<file path="src/rtl/div_32.sv">
// +--------------------------------------------------------------------------+
// | Module   : div_32 (with helper add_sub_32)                               |
// | Purpose  : Sequential restoring divider, one quotient bit per cycle,     |
// |            start/done handshake. Optional macro DIV_SIGNED_EN selects    |
// |            two's-complement operands (truncating toward zero).           |
// | Revision : 1.0 - initial release                                         |
// +--------------------------------------------------------------------------+
`default_nettype none

module add_sub_32 #(
  parameter int N = 32
) (
  input  logic [N-1:0] a,
  input  logic [N-1:0] b,
  input  logic         sel,
  output logic [N-1:0] sum,
  output logic         cout
);
  logic [N-1:0] b_eff;

  // sel=1 subtracts as a + ~b + 1; cout=1 then means "no borrow".
  assign b_eff       = b ^ {N{sel}};
  assign {cout, sum} = {1'b0, a} + {1'b0, b_eff} + {{N{1'b0}}, sel};
endmodule

module div_32 #(
  parameter int N = 32
) (
  input  logic         clk,
  input  logic         rst_n,
  input  logic         start,
  input  logic [N-1:0] dividend,
  input  logic [N-1:0] divisor,
  output logic         busy,
  output logic         done,
  output logic [N-1:0] quotient,
  output logic [N-1:0] remainder,
  output logic         div_by_zero
);
  localparam int CW = $clog2(N);
  localparam logic [CW-1:0] LAST = CW'(N - 1);

  typedef enum logic [1:0] {
    IDLE = 2'd0,
    RUN  = 2'd1,
    DONE = 2'd2
  } state_t;

  state_t        state_q, state_d;
  logic [N-1:0]  q_q, q_d;
  logic [N:0]    r_q, r_d;
  logic [N-1:0]  d_q, d_d;
  logic [CW-1:0] count_q, count_d;
  logic [N-1:0]  quotient_q, quotient_d;
  logic [N-1:0]  remainder_q, remainder_d;
  logic          dbz_q, dbz_d;

  logic [N:0]    r_shift;
  logic [N:0]    diff;
  logic          no_borrow;
  logic [N-1:0]  q_step;
  logic [N:0]    r_step;
  logic [N-1:0]  mag_dividend;
  logic [N-1:0]  mag_divisor;
  logic [N-1:0]  res_quo;
  logic [N-1:0]  res_rem;
  logic          accept;
  logic          unused_r_msb;

  // Partial remainder always stays below the divisor, so its top bit is never shifted in.
  assign unused_r_msb = r_q[N];
  assign r_shift      = {r_q[N-1:0], q_q[N-1]};
  assign accept       = (state_q == IDLE) && start && (divisor != '0);

  add_sub_32 #(.N(N + 1)) u_trial_sub (
    .a    (r_shift),
    .b    ({1'b0, d_q}),
    .sel  (1'b1),
    .sum  (diff),
    .cout (no_borrow)
  );

  assign q_step = {q_q[N-2:0], no_borrow};
  assign r_step = no_borrow ? diff : r_shift;

`ifdef DIV_SIGNED_EN
  logic neg_quo_q, neg_quo_d;
  logic neg_rem_q, neg_rem_d;

  assign mag_dividend = dividend[N-1] ? -dividend : dividend;
  assign mag_divisor  = divisor[N-1]  ? -divisor  : divisor;
  assign res_quo      = neg_quo_q ? -q_step : q_step;
  assign res_rem      = neg_rem_q ? -r_step[N-1:0] : r_step[N-1:0];

  always_comb begin
    neg_quo_d = neg_quo_q;
    neg_rem_d = neg_rem_q;
    if (accept) begin
      neg_quo_d = dividend[N-1] ^ divisor[N-1];
      neg_rem_d = dividend[N-1];
    end
  end

  always_ff @(posedge clk) begin
    if (!rst_n) begin
      neg_quo_q <= 1'b0;
      neg_rem_q <= 1'b0;
    end else begin
      neg_quo_q <= neg_quo_d;
      neg_rem_q <= neg_rem_d;
    end
  end
`else
  assign mag_dividend = dividend;
  assign mag_divisor  = divisor;
  assign res_quo      = q_step;
  assign res_rem      = r_step[N-1:0];
`endif

  always_comb begin
    state_d     = state_q;
    q_d         = q_q;
    r_d         = r_q;
    d_d         = d_q;
    count_d     = count_q;
    quotient_d  = quotient_q;
    remainder_d = remainder_q;
    dbz_d       = dbz_q;
    case (state_q)
      IDLE: begin
        if (start) begin
          if (divisor == '0) begin
            state_d     = DONE;
            quotient_d  = '1;
            remainder_d = dividend;
            dbz_d       = 1'b1;
          end else begin
            state_d = RUN;
            q_d     = mag_dividend;
            d_d     = mag_divisor;
            r_d     = '0;
            count_d = '0;
          end
        end
      end
      RUN: begin
        q_d     = q_step;
        r_d     = r_step;
        count_d = count_q + CW'(1);
        // Last iteration commits the results in the same edge.
        if (count_q == LAST) begin
          state_d     = DONE;
          quotient_d  = res_quo;
          remainder_d = res_rem;
          dbz_d       = 1'b0;
        end
      end
      DONE:    state_d = IDLE;
      default: state_d = IDLE;
    endcase
  end

  always_ff @(posedge clk) begin
    if (!rst_n) begin
      state_q     <= IDLE;
      q_q         <= '0;
      r_q         <= '0;
      d_q         <= '0;
      count_q     <= '0;
      quotient_q  <= '0;
      remainder_q <= '0;
      dbz_q       <= 1'b0;
    end else begin
      state_q     <= state_d;
      q_q         <= q_d;
      r_q         <= r_d;
      d_q         <= d_d;
      count_q     <= count_d;
      quotient_q  <= quotient_d;
      remainder_q <= remainder_d;
      dbz_q       <= dbz_d;
    end
  end

  assign busy        = (state_q != IDLE);
  assign done        = (state_q == DONE);
  assign quotient    = quotient_q;
  assign remainder   = remainder_q;
  assign div_by_zero = dbz_q;
endmodule

`default_nettype wire

</file>
<file path="config.mk">
export PLATFORM = ihp-sg13g2
export DESIGN_NAME = div_32
export DESIGN_NICKNAME = d
export VERILOG_FILES = /design/src/rtl/div_32.sv
export SDC_FILE = /design/constraint.sdc
export NUM_CORES = 1
export LEC_CHECK = 0
export ABC_CLOCK_PERIOD_IN_PS = 2500
export BUFFER_PORTS_ARGS = -buffer_cell sg13g2_buf_2
export CORE_MARGIN = 22
export CORE_UTILIZATION = 55
export CTS_CLUSTER_SIZE = 5
export DETAILED_ROUTE_END_ITERATION = 8
export GPL_ROUTABILITY_DRIVEN = 0
export GPL_TIMING_DRIVEN = 0
export PLACE_DENSITY = 0.75
export SETUP_SLACK_MARGIN = 0.1
export SLEW_MARGIN = 0
export SYNTH_ARGS = -nofsm -noshare
export SYNTH_HDL_FRONTEND = slang
export SYNTH_SLANG_ARGS = --single-unit
</file>
<file path="constraint.sdc">
create_clock -name clk -period 2.5 [get_ports clk]
set_input_delay 0 -clock clk [delete_from_list [all_inputs] [get_ports clk]]
set_output_delay 0 -clock clk [all_outputs]
set_load 0.005 [all_outputs]
</file>
Word-level counts from Yosys, hierarchy flattened
Index checks and enable logic that the tools add are counted. Widths: inputs -> output; s select.

Add/subtract/negate cells: 3. Multiply operators: 0. Divide/modulo/power cells: 0. Magnitude comparators: 0. Equal/unequal tests: 7. Shift operators: 0. Muxes and demuxes: 26. Bitwise gates (word level): 2. Reduce and logical (&&, ||, !) cells: 8.

Operators with widths (count): $mux 32 (11); $pmux 32 s2 (4); $add 33x33->34 (1); $add 34x1->34 const B (1); $not 32->33 (1); $logic_not 32->1 (1); $mux 5 (2); $pmux 5 s2 (1); $mux 2 (3); $ne 2x2->1 const B (3); $reduce_and 3->1 (2); $add 5x1->5 const B (1); $eq 5x5->1 const B (1); $pmux 2 s2 (1); $reduce_and 4->1 (1); $reduce_bool 2->1 (2); $mux 1 (3); $eq 2x1->1 const B (1); $eq 2x2->1 const B (1); $logic_not 2->1 (1); $ne 2x1->1 const B (1); $pmux 1 s2 (1); $reduce_and 2->1 (1); $not 1->1 (1).

Flip-flop bits (word level): 168. Latch bits: 0. RAM bits: 0. Memory bits (read-only): 0. Input bits: 67. Output and inout bits: 67. Logic and storage cells: 54. Memories: 0.

Depth between registers and ports, before layout
Gate-level depths: netlist of run 1.

Word-level depth: 6. Depth in mapped cells: 16.

By module
From an unflattened synthesis of run 1, not the netlist that was laid out.

Cell total of the unflattened synthesis: 1863. Area, all modules: 25949.2 sq um.

By module, submodules not included: div_32 (times used 1, cells each 1145, area an instance 18627.3 sq um, seq. area each 8230.1 sq um); add_sub_32 (times used 1, cells each 718, area an instance 7321.9 sq um, seq. area each 0.0 sq um).

Worst setup path before layout of run 1
OpenSTA, ideal clock, no wires.

Kind: register -> register. From: register d_q[2]. To: register remainder_q[20] (netlist: remainder[20]). Setup time: 0.127 ns. Arrival time: 2.066 ns. Setup slack: 0.306 ns. Cell stages (with the launch flop): 15. Buffers on the path: 1. Period minus slack after synthesis: 2.194 ns. Cells stage by stage: dfrbpq_1 > nor2b_2 > o21ai_1 > nor4_1 > nor4_2 > a221oi_1 > a22oi_1 > a221oi_1 > o21ai_1 > a21o_1 > buf_8 > nand4_1 > nor2b_2 > mux2_1 > o21ai_1.

Longest elaborated chain between the ends: 6.

Ends and longest elaborated chain: from (decl) (line 52) `logic [N-1:0] d_q, d_d;`; from (signal assigned) (line 168) `d_q <= '0;`; from (signal assigned) (line 177) `d_q <= d_d;`; $not 32->33 (no source line); $add 33x33->34 (line 23) `assign {cout, sum} = {1'b0, a} + {1'b0, b_eff} + {{N{1'b0}}, sel};`; $add 34x1->34 (line 23); $mux 32 (line 84) `assign r_step = no_borrow ? diff : r_shift;`; $mux 32 (line 151) `if (count_q == LAST) begin`; $pmux 32 s2 (line 129) `case (state_q)`; to (signal assigned) (line 180) `remainder_q <= remainder_d;`; to (decl) (line 55) `logic [N-1:0] remainder_q, remainder_d;`.

No other way between the ends. The select of a mux whose other input is x is not followed. A chain may end at the register's enable or synchronous reset.

Final worst setup path of run 1
From: register d_q[16]. To: register remainder_q[31] (netlist: remainder[31]).

Same word-level chain as after synthesis.

==> flow_summary_export.csv, run 1 <==
group,metric,value,unit
outcome,outcome,"finished with violations",
outcome,violations,"fanout limit, setup timing",
detailed_routing,route.metal4.wl,3.19,mm
layout,nets,1830,
cts,htreeDepth,5,
floorplanning,core-area,31800,um^2
detailed_routing,remaining_drc_errors,0,
layout,antenna_cells,0,
power_and_ir_drop,internal_power,0.00649,W
floorplanning,row_count,47,
layout,final_area,24500,um^2
floorplanning,taps,0,
detailed_routing,first_iter_violations,728,
logic_synthesis,yosys.cell_types.count,35,
cts,cts.sinks,168,
worst_setup_path,rrSetupSlack,-0.07,ns
logic_synthesis,syn_area,17700,um^2
logic_synthesis,synth.yosys.seq_area_share,46.5,%
detailed_routing,final_antenna_net_count,0,
detailed_routing,vias_per_cell,5.89,
floorplanning,die_area,49900,um^2
detailed_routing,drt_pass1_iterations,4,
grt,grt_pass1_wl,70.3,mm
timing,worst_slew_pin_slew,0.368,ns
logic_synthesis,yosysWarningCount,1,
floorplanning,initial_core_util,55.7,%
logic_synthesis,synth_area_per_cell,14.4,um^2
worst_setup_path,critPathArrivalTime,2.82,ns
worst_setup_path,path_class,"register to register",
layout,fin_cells,1769,
worst_setup_path,ff2ff_path_depth,21,
hold_path,whs_path_depth,4,
detailed_routing,drt-total-wl,47.1,mm
cts,root_buffer,"buf_8",
worst_setup_path,rr_endpoint,"remainder[31]",
power_and_ir_drop,p_per_area,339,nW/um^2
timing,slew-limit-headroom,85.3,%
power_and_ir_drop,clkPwrFrac,33.9,%
detailed_routing,wire_per_inst,26.6,um
timing,period_minus_slack,2.57,ns
timing,finalClockSkew,0.00817,ns
power_and_ir_drop,peakVddDrop,7080,uV
grt,antenna_found_initial,0,
grt,gr-total-overflow,0,
cts,cts_made_buffers,49,
hold_path,holdCritPathClass,"primary input to register",
layout,fin_util,77.1,%
power_and_ir_drop,finalPower,0.00833,W
grt,grtUsageTotal,12.0,%
worst_setup_path,r2r_start,"d_q[16]",
timing,max_clock_freq,389,MHz
placement,dp_hpwl,35.3,mm
power_and_ir_drop,p_leak,620,nW
worst_setup_path,crit_required,2.75,ns
timing,hold-worst-slack,0.190,ns
hold_path,hold_start,"divisor[25]",
power_and_ir_drop,p_sw,0.00184,W
hold_path,holdPathEnd,"d_q[25]",
floorplanning,die_h,223,um
detailed_routing,num_vias,10427,
logic_synthesis,syn-instance-count,1228,
worst_setup_path,critPathCaptureType,"register",
placement,placed_cells,1599,
floorplanning,die_width,223,um
grt,grt_max_degree,17,
power_and_ir_drop,combPwrFrac,20.1,%
power_and_ir_drop,swShare,22.1,%
layout,drive_gt1_share,19.4,%
placement,place_area,20600,um^2
timing,drv_fanout,1,
cts,cts_max_path_buffers,3,
cts,cts_tree,"built",
cts,clkSlewWorstSetupHoldPaths,0.03,ns
cts,clk_latency,0.37,ns
worst_setup_path,crit_path_max_fanout,6,
logic_synthesis,ys_ff_latch,168,
detailed_routing,metal3_length,19.9,mm
placement,portBuffers,132,
timing,post-route-period-util,103,%
floorplanning,boundaryPins,134,
job,maxCapViolations,0,
timing,hold_viol,0,
grt,first_global_vias,10154,
timing,setup_ws,-0.0707,ns
detailed_routing,highest_layer,"Metal5",
timing,rsz0062_at_grt,"true",
worst_setup_path,start_kind,"register",
detailed_routing,routedLengthmetal2,24.0,mm
layout,area_growth_syn_to_layout,38.5,%
timing,drv_slew,0,
power_and_ir_drop,power_frac_seq,46.0,%
logic_synthesis,synth_flop_cell,"dfrbpq_1",
timing,setup_viol,2,
==> cell usage after synthesis, types with 2 or more instances <==
cell type	number	area share (%)
a21oi_1	182	9.3
nand2_1	179	7.3
dfrbpq_1	168	46
nor2_1	125	5.1
o21ai_1	109	5.6
buf_1	85	3.5
nor3_1	81	4.2
xnor2_1	42	3.4
inv_1	35	1.1
nand2b_1	31	1.6
and2_1	29	1.5
nor2b_1	28	1.4
nand3_1	20	1.0
xor2_1	18	1.5
a22oi_1	13	0.80
nor4_1	13	0.80
a221oi_1	11	0.90
a21o_1	9	0.65
nand4_1	8	0.49
buf_2	5	0.26
or2_1	5	0.26
and3_1	4	0.29
buf_4	4	0.33
buf_8	4	0.53
mux2_1	4	0.41
nor2b_2	3	0.22
or3_1	3	0.22
and4_1	2	0.16
nor4_2	2	0.25
==> timing repair <==
item / CTS / global route
hold buffers: 66 / 0
resized for setup: 19 / 140
setup buffers: 19 / 28
setup endpoints to repair: 67 / 110
pin swaps: 11 / 66
hold endpoints to repair: 97 / 0
==> final cells by class <==
type | count | area, um^2
Buffer | 98 | 875
Clock buffer | 49 | 1500
Clock inverter | 8 | 43.5
Fill cell | 1439 | 7280
Inverter | 35 | 191
Multi-Input combinational cell | 926 | 9020
Sequential cell | 168 | 8240
Tie cell | 168 | 1220
Timing Repair Buffer | 317 | 3440
==> how the worst max path moves through the flow <==
stage	slack (ns)	to	start	depth (start not counted)
after floorplan	0.31	remainder[20]	d_q[2]	14
after global placement	-0.13	r_q[21]	d_q[2]	14
after detailed placement	-0.44	r_q[0]	d_q[2]	16
after CTS	0.07	r_q[0]	d_q[12]	18
after global routing	-0.21	remainder[31]	d_q[2]	22
final	-0.07	remainder[31]	d_q[16]	21
==> flip-flops by register name, indices dropped and copies added, names as in the netlist <==
signal / cells
q_q: 32
div_by_zero: 1
r_q: 32
quotient: 32
d_q: 32
state_q: 2
remainder: 32
count_q: 5
==> layer usage <==
| metal | up-vias | global-route usage [%] |
|---|---|---|
| Metal5 | - | 0 |
| Metal4 | 4 | 0.848 |
| Metal3 | 411 | 18.5 |
| Metal2 | 4810 | 30.2 |
| Metal1 | 5202 | - |
==> layout by cell type, fill, tap and decap left out, drive strengths merged <==
master / netlist / layout
a221oi: 11 / 11
nand2: 180 / 180
nor3: 82 / 82
a21oi: 183 / 183
mux2: 4 / 4
nand4: 8 / 8
nor4: 15 / 15
o21ai: 109 / 109
inv: 35 / 43
nand3: 20 / 20
and2: 29 / 29
or2: 5 / 5
xnor2: 42 / 42
tiehi: 1 / 168
dlygate4sd3: 0 / 66
or3: 3 / 3
a21o: 9 / 9
or4: 1 / 1
nor2b: 31 / 31
a22oi: 13 / 13
and3: 4 / 4
nand2b: 32 / 32
and4: 2 / 2
buf: 98 / 398
nor2: 125 / 125
xor2: 18 / 18
dfrbpq: 168 / 168
==> power by group through the flow <==
stage | combinational [W] | sequential, W | clock (W)
2_1_floorplan | 0.000830 | 0.00384 | 0
3_5_place_dp | 0.00114 | 0.00386 | 0
3_3_place_gp | 0.00106 | 0.00385 | 0
6_report | 0.00168 | 0.00383 | 0.00282
5_1_grt | 0.00180 | 0.00384 | 0.00295
4_1_cts | 0.00129 | 0.00383 | 0.00283
==> cell families after synthesis <==
kind of cell	synth area share (%)
muxes	0.410
buffers and inverters	5.68
other	0.0410
xor gates and xnor gates	4.92
AOI/OAI and AO/OA	17.3
DFF	46.5
and+or+nand+nor	25.1
==> critical path: stages, from the launching register on <==
cell      delay, ns
dfrbpq_2       0.22
nor2b_2        0.14
o21ai_1        0.14
nor4_1         0.19
nor3_1         0.08
a221oi_1       0.10
buf_2          0.13
a22oi_1        0.10
a221oi_1       0.26
buf_1          0.13
buf_1          0.07
buf_1          0.08
buf_1          0.07
buf_1          0.06
buf_1          0.06
buf_1          0.08
nor2_2         0.04
xor2_1         0.12
nor3_1         0.12
a21o_1         0.13
a21oi_2        0.09
nor2_2         0.05
==> stage by stage <==
step / setup TNS [ns] / worst slack, ns
2_1_floorplan: 0 / 0.306
3_3_place_gp: -3.82 / -0.127
3_5_place_dp: -17.54 / -0.436
4_1_cts: 0 / 0.0723
5_1_grt: -3.88 / -0.205
6_report: -0.141 / -0.0707
No activity file was read; power rests on OpenSTA's default activity.
==> run 2, diff against run 1 <==
CAP_MARGIN = 20   (was unset)
PLACE_DENSITY = 0.72   (was 0.75)
SLEW_MARGIN = unset   (was 0)
SYNTH_HIERARCHICAL = 1   (was unset)
==> flow_summary_export.csv, run 2 <==
group,metric,value,unit
outcome,outcome,"finished with violations",
outcome,violations,"fanout limit, setup timing",
timing,worst_slew_pin_slew,0.338,ns
floorplanning,boundaryPins,134,
timing,finalClockSkew,0.00871,ns
layout,layout_common_cells,"372 x buf_1, 203 x buf_2, 169 x tiehi",
detailed_routing,highest_layer,"Metal5",
timing,setup_ws,-0.387,ns
floorplanning,die_area,67800,um^2
worst_setup_path,slowest_stage,"dfrbpq_2",
detailed_routing,remaining_drc_errors,0,
layout,antenna_cells,0,
timing,hold_viol,0,
logic_synthesis,syn_area,25800,um^2
placement,dp_hpwl,59.5,mm
detailed_routing,drt_pass1_iterations,5,
worst_setup_path,start_kind,"register",
floorplanning,die_width,260,um
detailed_routing,first_iter_violations,1468,
logic_synthesis,synth_area_per_cell,14.0,um^2
timing,post-route-period-util,115,%
power_and_ir_drop,peakVddDrop,5830,uV
detailed_routing,num_vias,16717,
detailed_routing,routedLengthmetal2,35.8,mm
worst_setup_path,critPathTopFamily,"simple AND/OR/NAND/NOR gates",
logic_synthesis,yosysWarningCount,4,
placement,placed_cells,2291,
timing,setup_viol,65,
worst_setup_path,path_buf_inv,11,
layout,fin_cells,2574,
cts,htreeDepth,5,
worst_setup_path,cpMostUsedCell,"buf_1",
layout,nets,2634,
worst_setup_path,critPathCaptureType,"register",
grt,grt_max_degree,17,
power_and_ir_drop,p_per_area,228,nW/um^2
floorplanning,taps,0,
cts,root_buffer,"buf_8",
hold_path,holdCritPathClass,"primary input to register",
floorplanning,die_h,260,um
worst_setup_path,crit_required,2.75,ns
timing,drv_slew,0,
grt,grtUsageTotal,14.5,%
floorplanning,core-area,46500,um^2
cts,cts_tree,"built",
floorplanning,row_count,57,
placement,portBuffers,132,
timing,period_minus_slack,2.89,ns
detailed_routing,final_antenna_net_count,0,
grt,antenna_found_initial,0,
power_and_ir_drop,p_leak,1030,nW
cts,cts.sinks,168,
detailed_routing,metal3_length,34.6,mm
job,maxCapViolations,0,
grt,first_global_vias,15966,
grt,grt_pass1_wl,115,mm
worst_setup_path,crit_path_max_fanout,5,
detailed_routing,route.metal4.wl,6.11,mm
power_and_ir_drop,finalPower,0.00777,W
cts,clkSlewWorstSetupHoldPaths,0.03,ns
timing,drv_fanout,1,
worst_setup_path,max_stage_delay,0.20,ns
logic_synthesis,syn-instance-count,1844,
worst_setup_path,critPathArrivalTime,3.14,ns
timing,rsz0062_at_grt,"true",
timing,max_clock_freq,346,MHz
cts,clk_latency,0.38,ns
grt,gr-total-overflow,0,
cts,cts_max_path_buffers,3,
detailed_routing,wire_per_inst,30.1,um
detailed_routing,vias_per_cell,6.49,
floorplanning,initial_core_util,55.4,%
layout,drive_gt1_share,16.7,%
detailed_routing,drt-total-wl,77.5,mm
layout,area_growth_syn_to_layout,32.6,%
timing,slew-limit-headroom,86.5,%
cts,cts_made_buffers,49,
layout,final_common_cell,"buf_1",
worst_setup_path,path_class,"register to register",
## run 2: area by class of cell
class	count	area, um^2
flip-flops and latches	168	8250
plain buffers	222	2520
fillers	2129	12400
clock buffers	50	1510
clock inverters	8	43.5
tie cells	172	1250
repair buffers	502	5110
multi-input cells	1341	14900
inverters	111	608
## run 2: power by group
| part | internal (W) | switching (W) |
|---|---|---|
| logic | 0.000436 | 0.000606 |
| registers | 0.00374 | 0.0000404 |
| clock network | 0.00192 | 0.00103 |
| total | 0.00609 | 0.00168 |
## run 2: final timing paths
path / cells past startpoint / slack (ns) / start / to
max: 25 / -0.39 / d_q[0] / remainder[12]
min: 5 / 0.13 / rst_n / remainder[5]
max reg2reg: 25 / -0.39 / d_q[0] / remainder[12]
min reg2reg: 2 / 0.32 / div_by_zero / div_by_zero
## run 2: timing repair
action / in CTS / in global routing
setup buffers: 124 / 35
resized for setup: 119 / 44
gates cloned: 0 / 0
hold endpoints to repair: 74 / 0
endpoints found under the setup margin: 66 / 66
pin swaps: 93 / 56
hold buffers: 65 / 0
## run 2: per-stage QoR
stage	setup TNS, ns	setup slack (ns)	cell area [um^2]	hold slack (ns)	utilization, %
5_1_grt	-24.00	-0.512	34200	0.131	73.4
3_5_place_dp	-38.62	-0.850	29300	0.194	63.0
3_3_place_gp	-11.93	-0.385	28300	0.192	60.8
4_1_cts	-7.44	-0.233	33700	0.110	72.4
2_1_floorplan	0	0.110	27100	0.109	-
6_report	-14.28	-0.387	34200	0.129	73.4
## run 2: worst min-delay path, stage by stage
cell and delay [ns]:
buf_2 0.07, buf_1 0.09, nand4_1 0.06, nor3_1 0.05
or4_1 0.20
## run 2: routing by layer
layer	vias up	track usage [%]
Metal5	-	0.404
Metal4	58	0.931
Metal3	967	23.5
Metal2	7692	34.5
Metal1	8000	-
==> run 3, diff against run 2 <==
PLACE_DENSITY = 0.77   (was 0.72)
==> flow_summary_export.csv, run 3 (synthesis results as in run 2) <==
group,metric,value,unit
power_and_ir_drop,p_sw,0.00167,W
floorplanning,die_area,67800,um^2
timing,drv_slew,0,
detailed_routing,vias_per_cell,6.71,
worst_setup_path,ff2ff_path_depth,24,
timing,period_minus_slack,2.87,ns
floorplanning,row_count,57,
worst_setup_path,path_buf_inv,11,
timing,worst_slew_pin_slew,0.391,ns
worst_setup_path,cpMostUsedCell,"buf_1",
worst_setup_path,critPathLaunch,"r_q[0]",
cts,cts.sinks,168,
detailed_routing,final_antenna_net_count,0,
layout,drive_gt1_share,16.2,%
detailed_routing,drt-total-wl,79.1,mm
worst_setup_path,max_stage_delay,0.22,ns
power_and_ir_drop,combPwrFrac,13.5,%
cts,cts_tree,"built",
layout,final_common_cell,"buf_1",
timing,rsz0062_at_grt,"true",
grt,grt_max_degree,17,
cts,clkSlewWorstSetupHoldPaths,0.03,ns
worst_setup_path,crit_path_max_fanout,7,
outcome,outcome,"finished with violations",
detailed_routing,num_vias,17277,
placement,dp_hpwl,58.8,mm
power_and_ir_drop,power_frac_seq,48.7,%
layout,nets,2636,
power_and_ir_drop,swShare,21.6,%
timing,hold-worst-slack,0.112,ns
worst_setup_path,rrSetupSlack,-0.37,ns
worst_setup_path,critPathTopFamily,"simple AND/OR/NAND/NOR gates",
worst_setup_path,start_kind,"register",
timing,post-route-period-util,115,%
detailed_routing,remaining_drc_errors,0,
cts,htreeDepth,5,
timing,setup_ws,-0.367,ns
placement,portBuffers,132,
cts,clk_latency,0.38,ns
worst_setup_path,cp_cell_sequence,"buf_8 > buf_16 > nand2b_2 > a22oi_1 > nand4_1 > and4_1 > o21ai_1 > and3_2 > or4_1 > buf_1 > buf_1 > buf_1 > buf_1 > buf_1 > buf_1 > buf_1 > buf_2 > buf_8 > nand2_2 > xnor2_1 > mux2_1 > and2_2 > and4_1 > or4_1",
cts,root_buffer,"buf_8",
power_and_ir_drop,clkPwrFrac,37.8,%
worst_setup_path,cp.depth,24,
grt,grt_pass1_wl,116,mm
power_and_ir_drop,p_per_area,229,nW/um^2
worst_setup_path,crit_end,"remainder[29]",
worst_setup_path,r2r_start,"r_q[0]",
layout,antenna_cells,0,
layout,area_growth_syn_to_layout,31.8,%
grt,antenna_found_initial,0,
timing,hold_viol,0,
floorplanning,boundaryPins,134,
timing,finalClockSkew,0.0188,ns
power_and_ir_drop,finalPower,0.00776,W
floorplanning,taps,0,
placement,dp_slack,-0.805,ns
detailed_routing,wire_per_inst,30.7,um
floorplanning,core-area,46500,um^2
floorplanning,die_h,260,um
power_and_ir_drop,internal_power,0.00609,W
worst_setup_path,crit_required,2.76,ns
power_and_ir_drop,peakVddDrop,5800,uV
timing,setup_viol,64,
detailed_routing,drt_pass1_iterations,6,
layout,layout_common_cells,"376 x buf_1, 203 x buf_2, 169 x tiehi",
hold_path,holdCritPathClass,"primary input to register",
worst_setup_path,slowest_stage,"and3_2",
detailed_routing,first_iter_violations,1867,
cts,cts_made_buffers,49,
power_and_ir_drop,p_leak,1050,nW
job,maxCapViolations,0,
floorplanning,initial_core_util,55.4,%
layout,fillers,2098,
grt,grtUsageTotal,14.6,%
worst_setup_path,path_class,"register to register",
outcome,violations,"fanout limit, setup timing",
floorplanning,die_width,260,um
worst_setup_path,rr_endpoint,"remainder[29]",
timing,drv_fanout,1,
grt,first_global_vias,15914,
grt,gr-total-overflow,0,
timing,slew-limit-headroom,84.4,%
worst_setup_path,critPathArrivalTime,3.12,ns
timing,max_clock_freq,349,MHz
cts,cts_max_path_buffers,3,
worst_setup_path,critPathCaptureType,"register",
run 3: worst min-delay path by stage:
stage	from	endpoint	slack (ns)	depth (start not counted)
6_report	rst_n	remainder[6]	0.11	5
3_3_place_gp	dividend[10]	q_q[10]	0.19	3
5_1_grt	rst_n	remainder[6]	0.09	5
2_1_floorplan	dividend[31]	q_q[31]	0.11	2
3_5_place_dp	dividend[12]	q_q[12]	0.20	3
4_1_cts	rst_n	remainder[6]	0.08	5
run 3: layer usage:
metal	wire length [um]	share of wire (%)	track usage, %	vias up
Metal1	-	-	-	7975
Metal2	35600	45	35.2	7878
Metal3	34100	43	23.0	1357
Metal4	8370	11	1.24	67
Metal5	1010	1.3	0.389	-
run 3: final cells by class:
| type | count | area (um^2) | share of cell area (%) |
|---|---|---|---|
| clock inverter | 8 | 43.5 | 0.128 |
| multi-input combinational | 1341 | 14800 | 43.6 |
| sequential | 168 | 8250 | 24.3 |
| inverter | 111 | 608 | 1.79 |
| tie | 172 | 1250 | 3.68 |
| buffer | 222 | 2510 | 7.39 |
| clock buffer | 49 | 1500 | 4.43 |
| timing repair buffer | 504 | 4970 | 14.7 |
run 3: power groups by stage:
stage | sequential [W] | clock (W) | combinational, W
floorplan | 0.00380 | 0 | 0.000610
global placement | 0.00381 | 0 | 0.000797
detailed placement | 0.00381 | 0 | 0.000869
CTS | 0.00378 | 0.00292 | 0.000973
global route | 0.00379 | 0.00305 | 0.00112
finish | 0.00378 | 0.00293 | 0.00105
run 3: what timing repair did:
item	CTS	global route
gates cloned	0	0
hold endpoints to repair	76	0
hold buffers	65	0
pin swaps	103	58
setup buffers	132	29
gates resized for setup	96	47
setup endpoints to repair	66	66
run 3: per-stage QoR:
| stage | util, % | cell area [um^2] | std cells | setup TNS [ns] |
|---|---|---|---|---|
| 2_1_floorplan | - | 27100 | 2014 | 0 |
| 3_3_place_gp | 60.8 | 28300 | 2146 | -12.84 |
| 3_5_place_dp | 63.1 | 29300 | 2292 | -37.80 |
| 4_1_cts | 71.9 | 33500 | 2546 | -5.45 |
| 5_1_grt | 72.9 | 33900 | 2575 | -25.07 |
| 6_report | 72.9 | 33900 | 2575 | -17.82 |
run 3: worst register-to-register path, delay by kind of cell, from the launching register on:
kind / cells / stage delay (ns)
AO/OA/AOI/OAI: 2 / 0.30
XOR/XNOR: 1 / 0.10
buffers and inverters: 11 / 0.84
flip-flops: 1 / 0.19
multiplexers: 1 / 0.14
AND/OR/NAND/NOR: 9 / 1.19
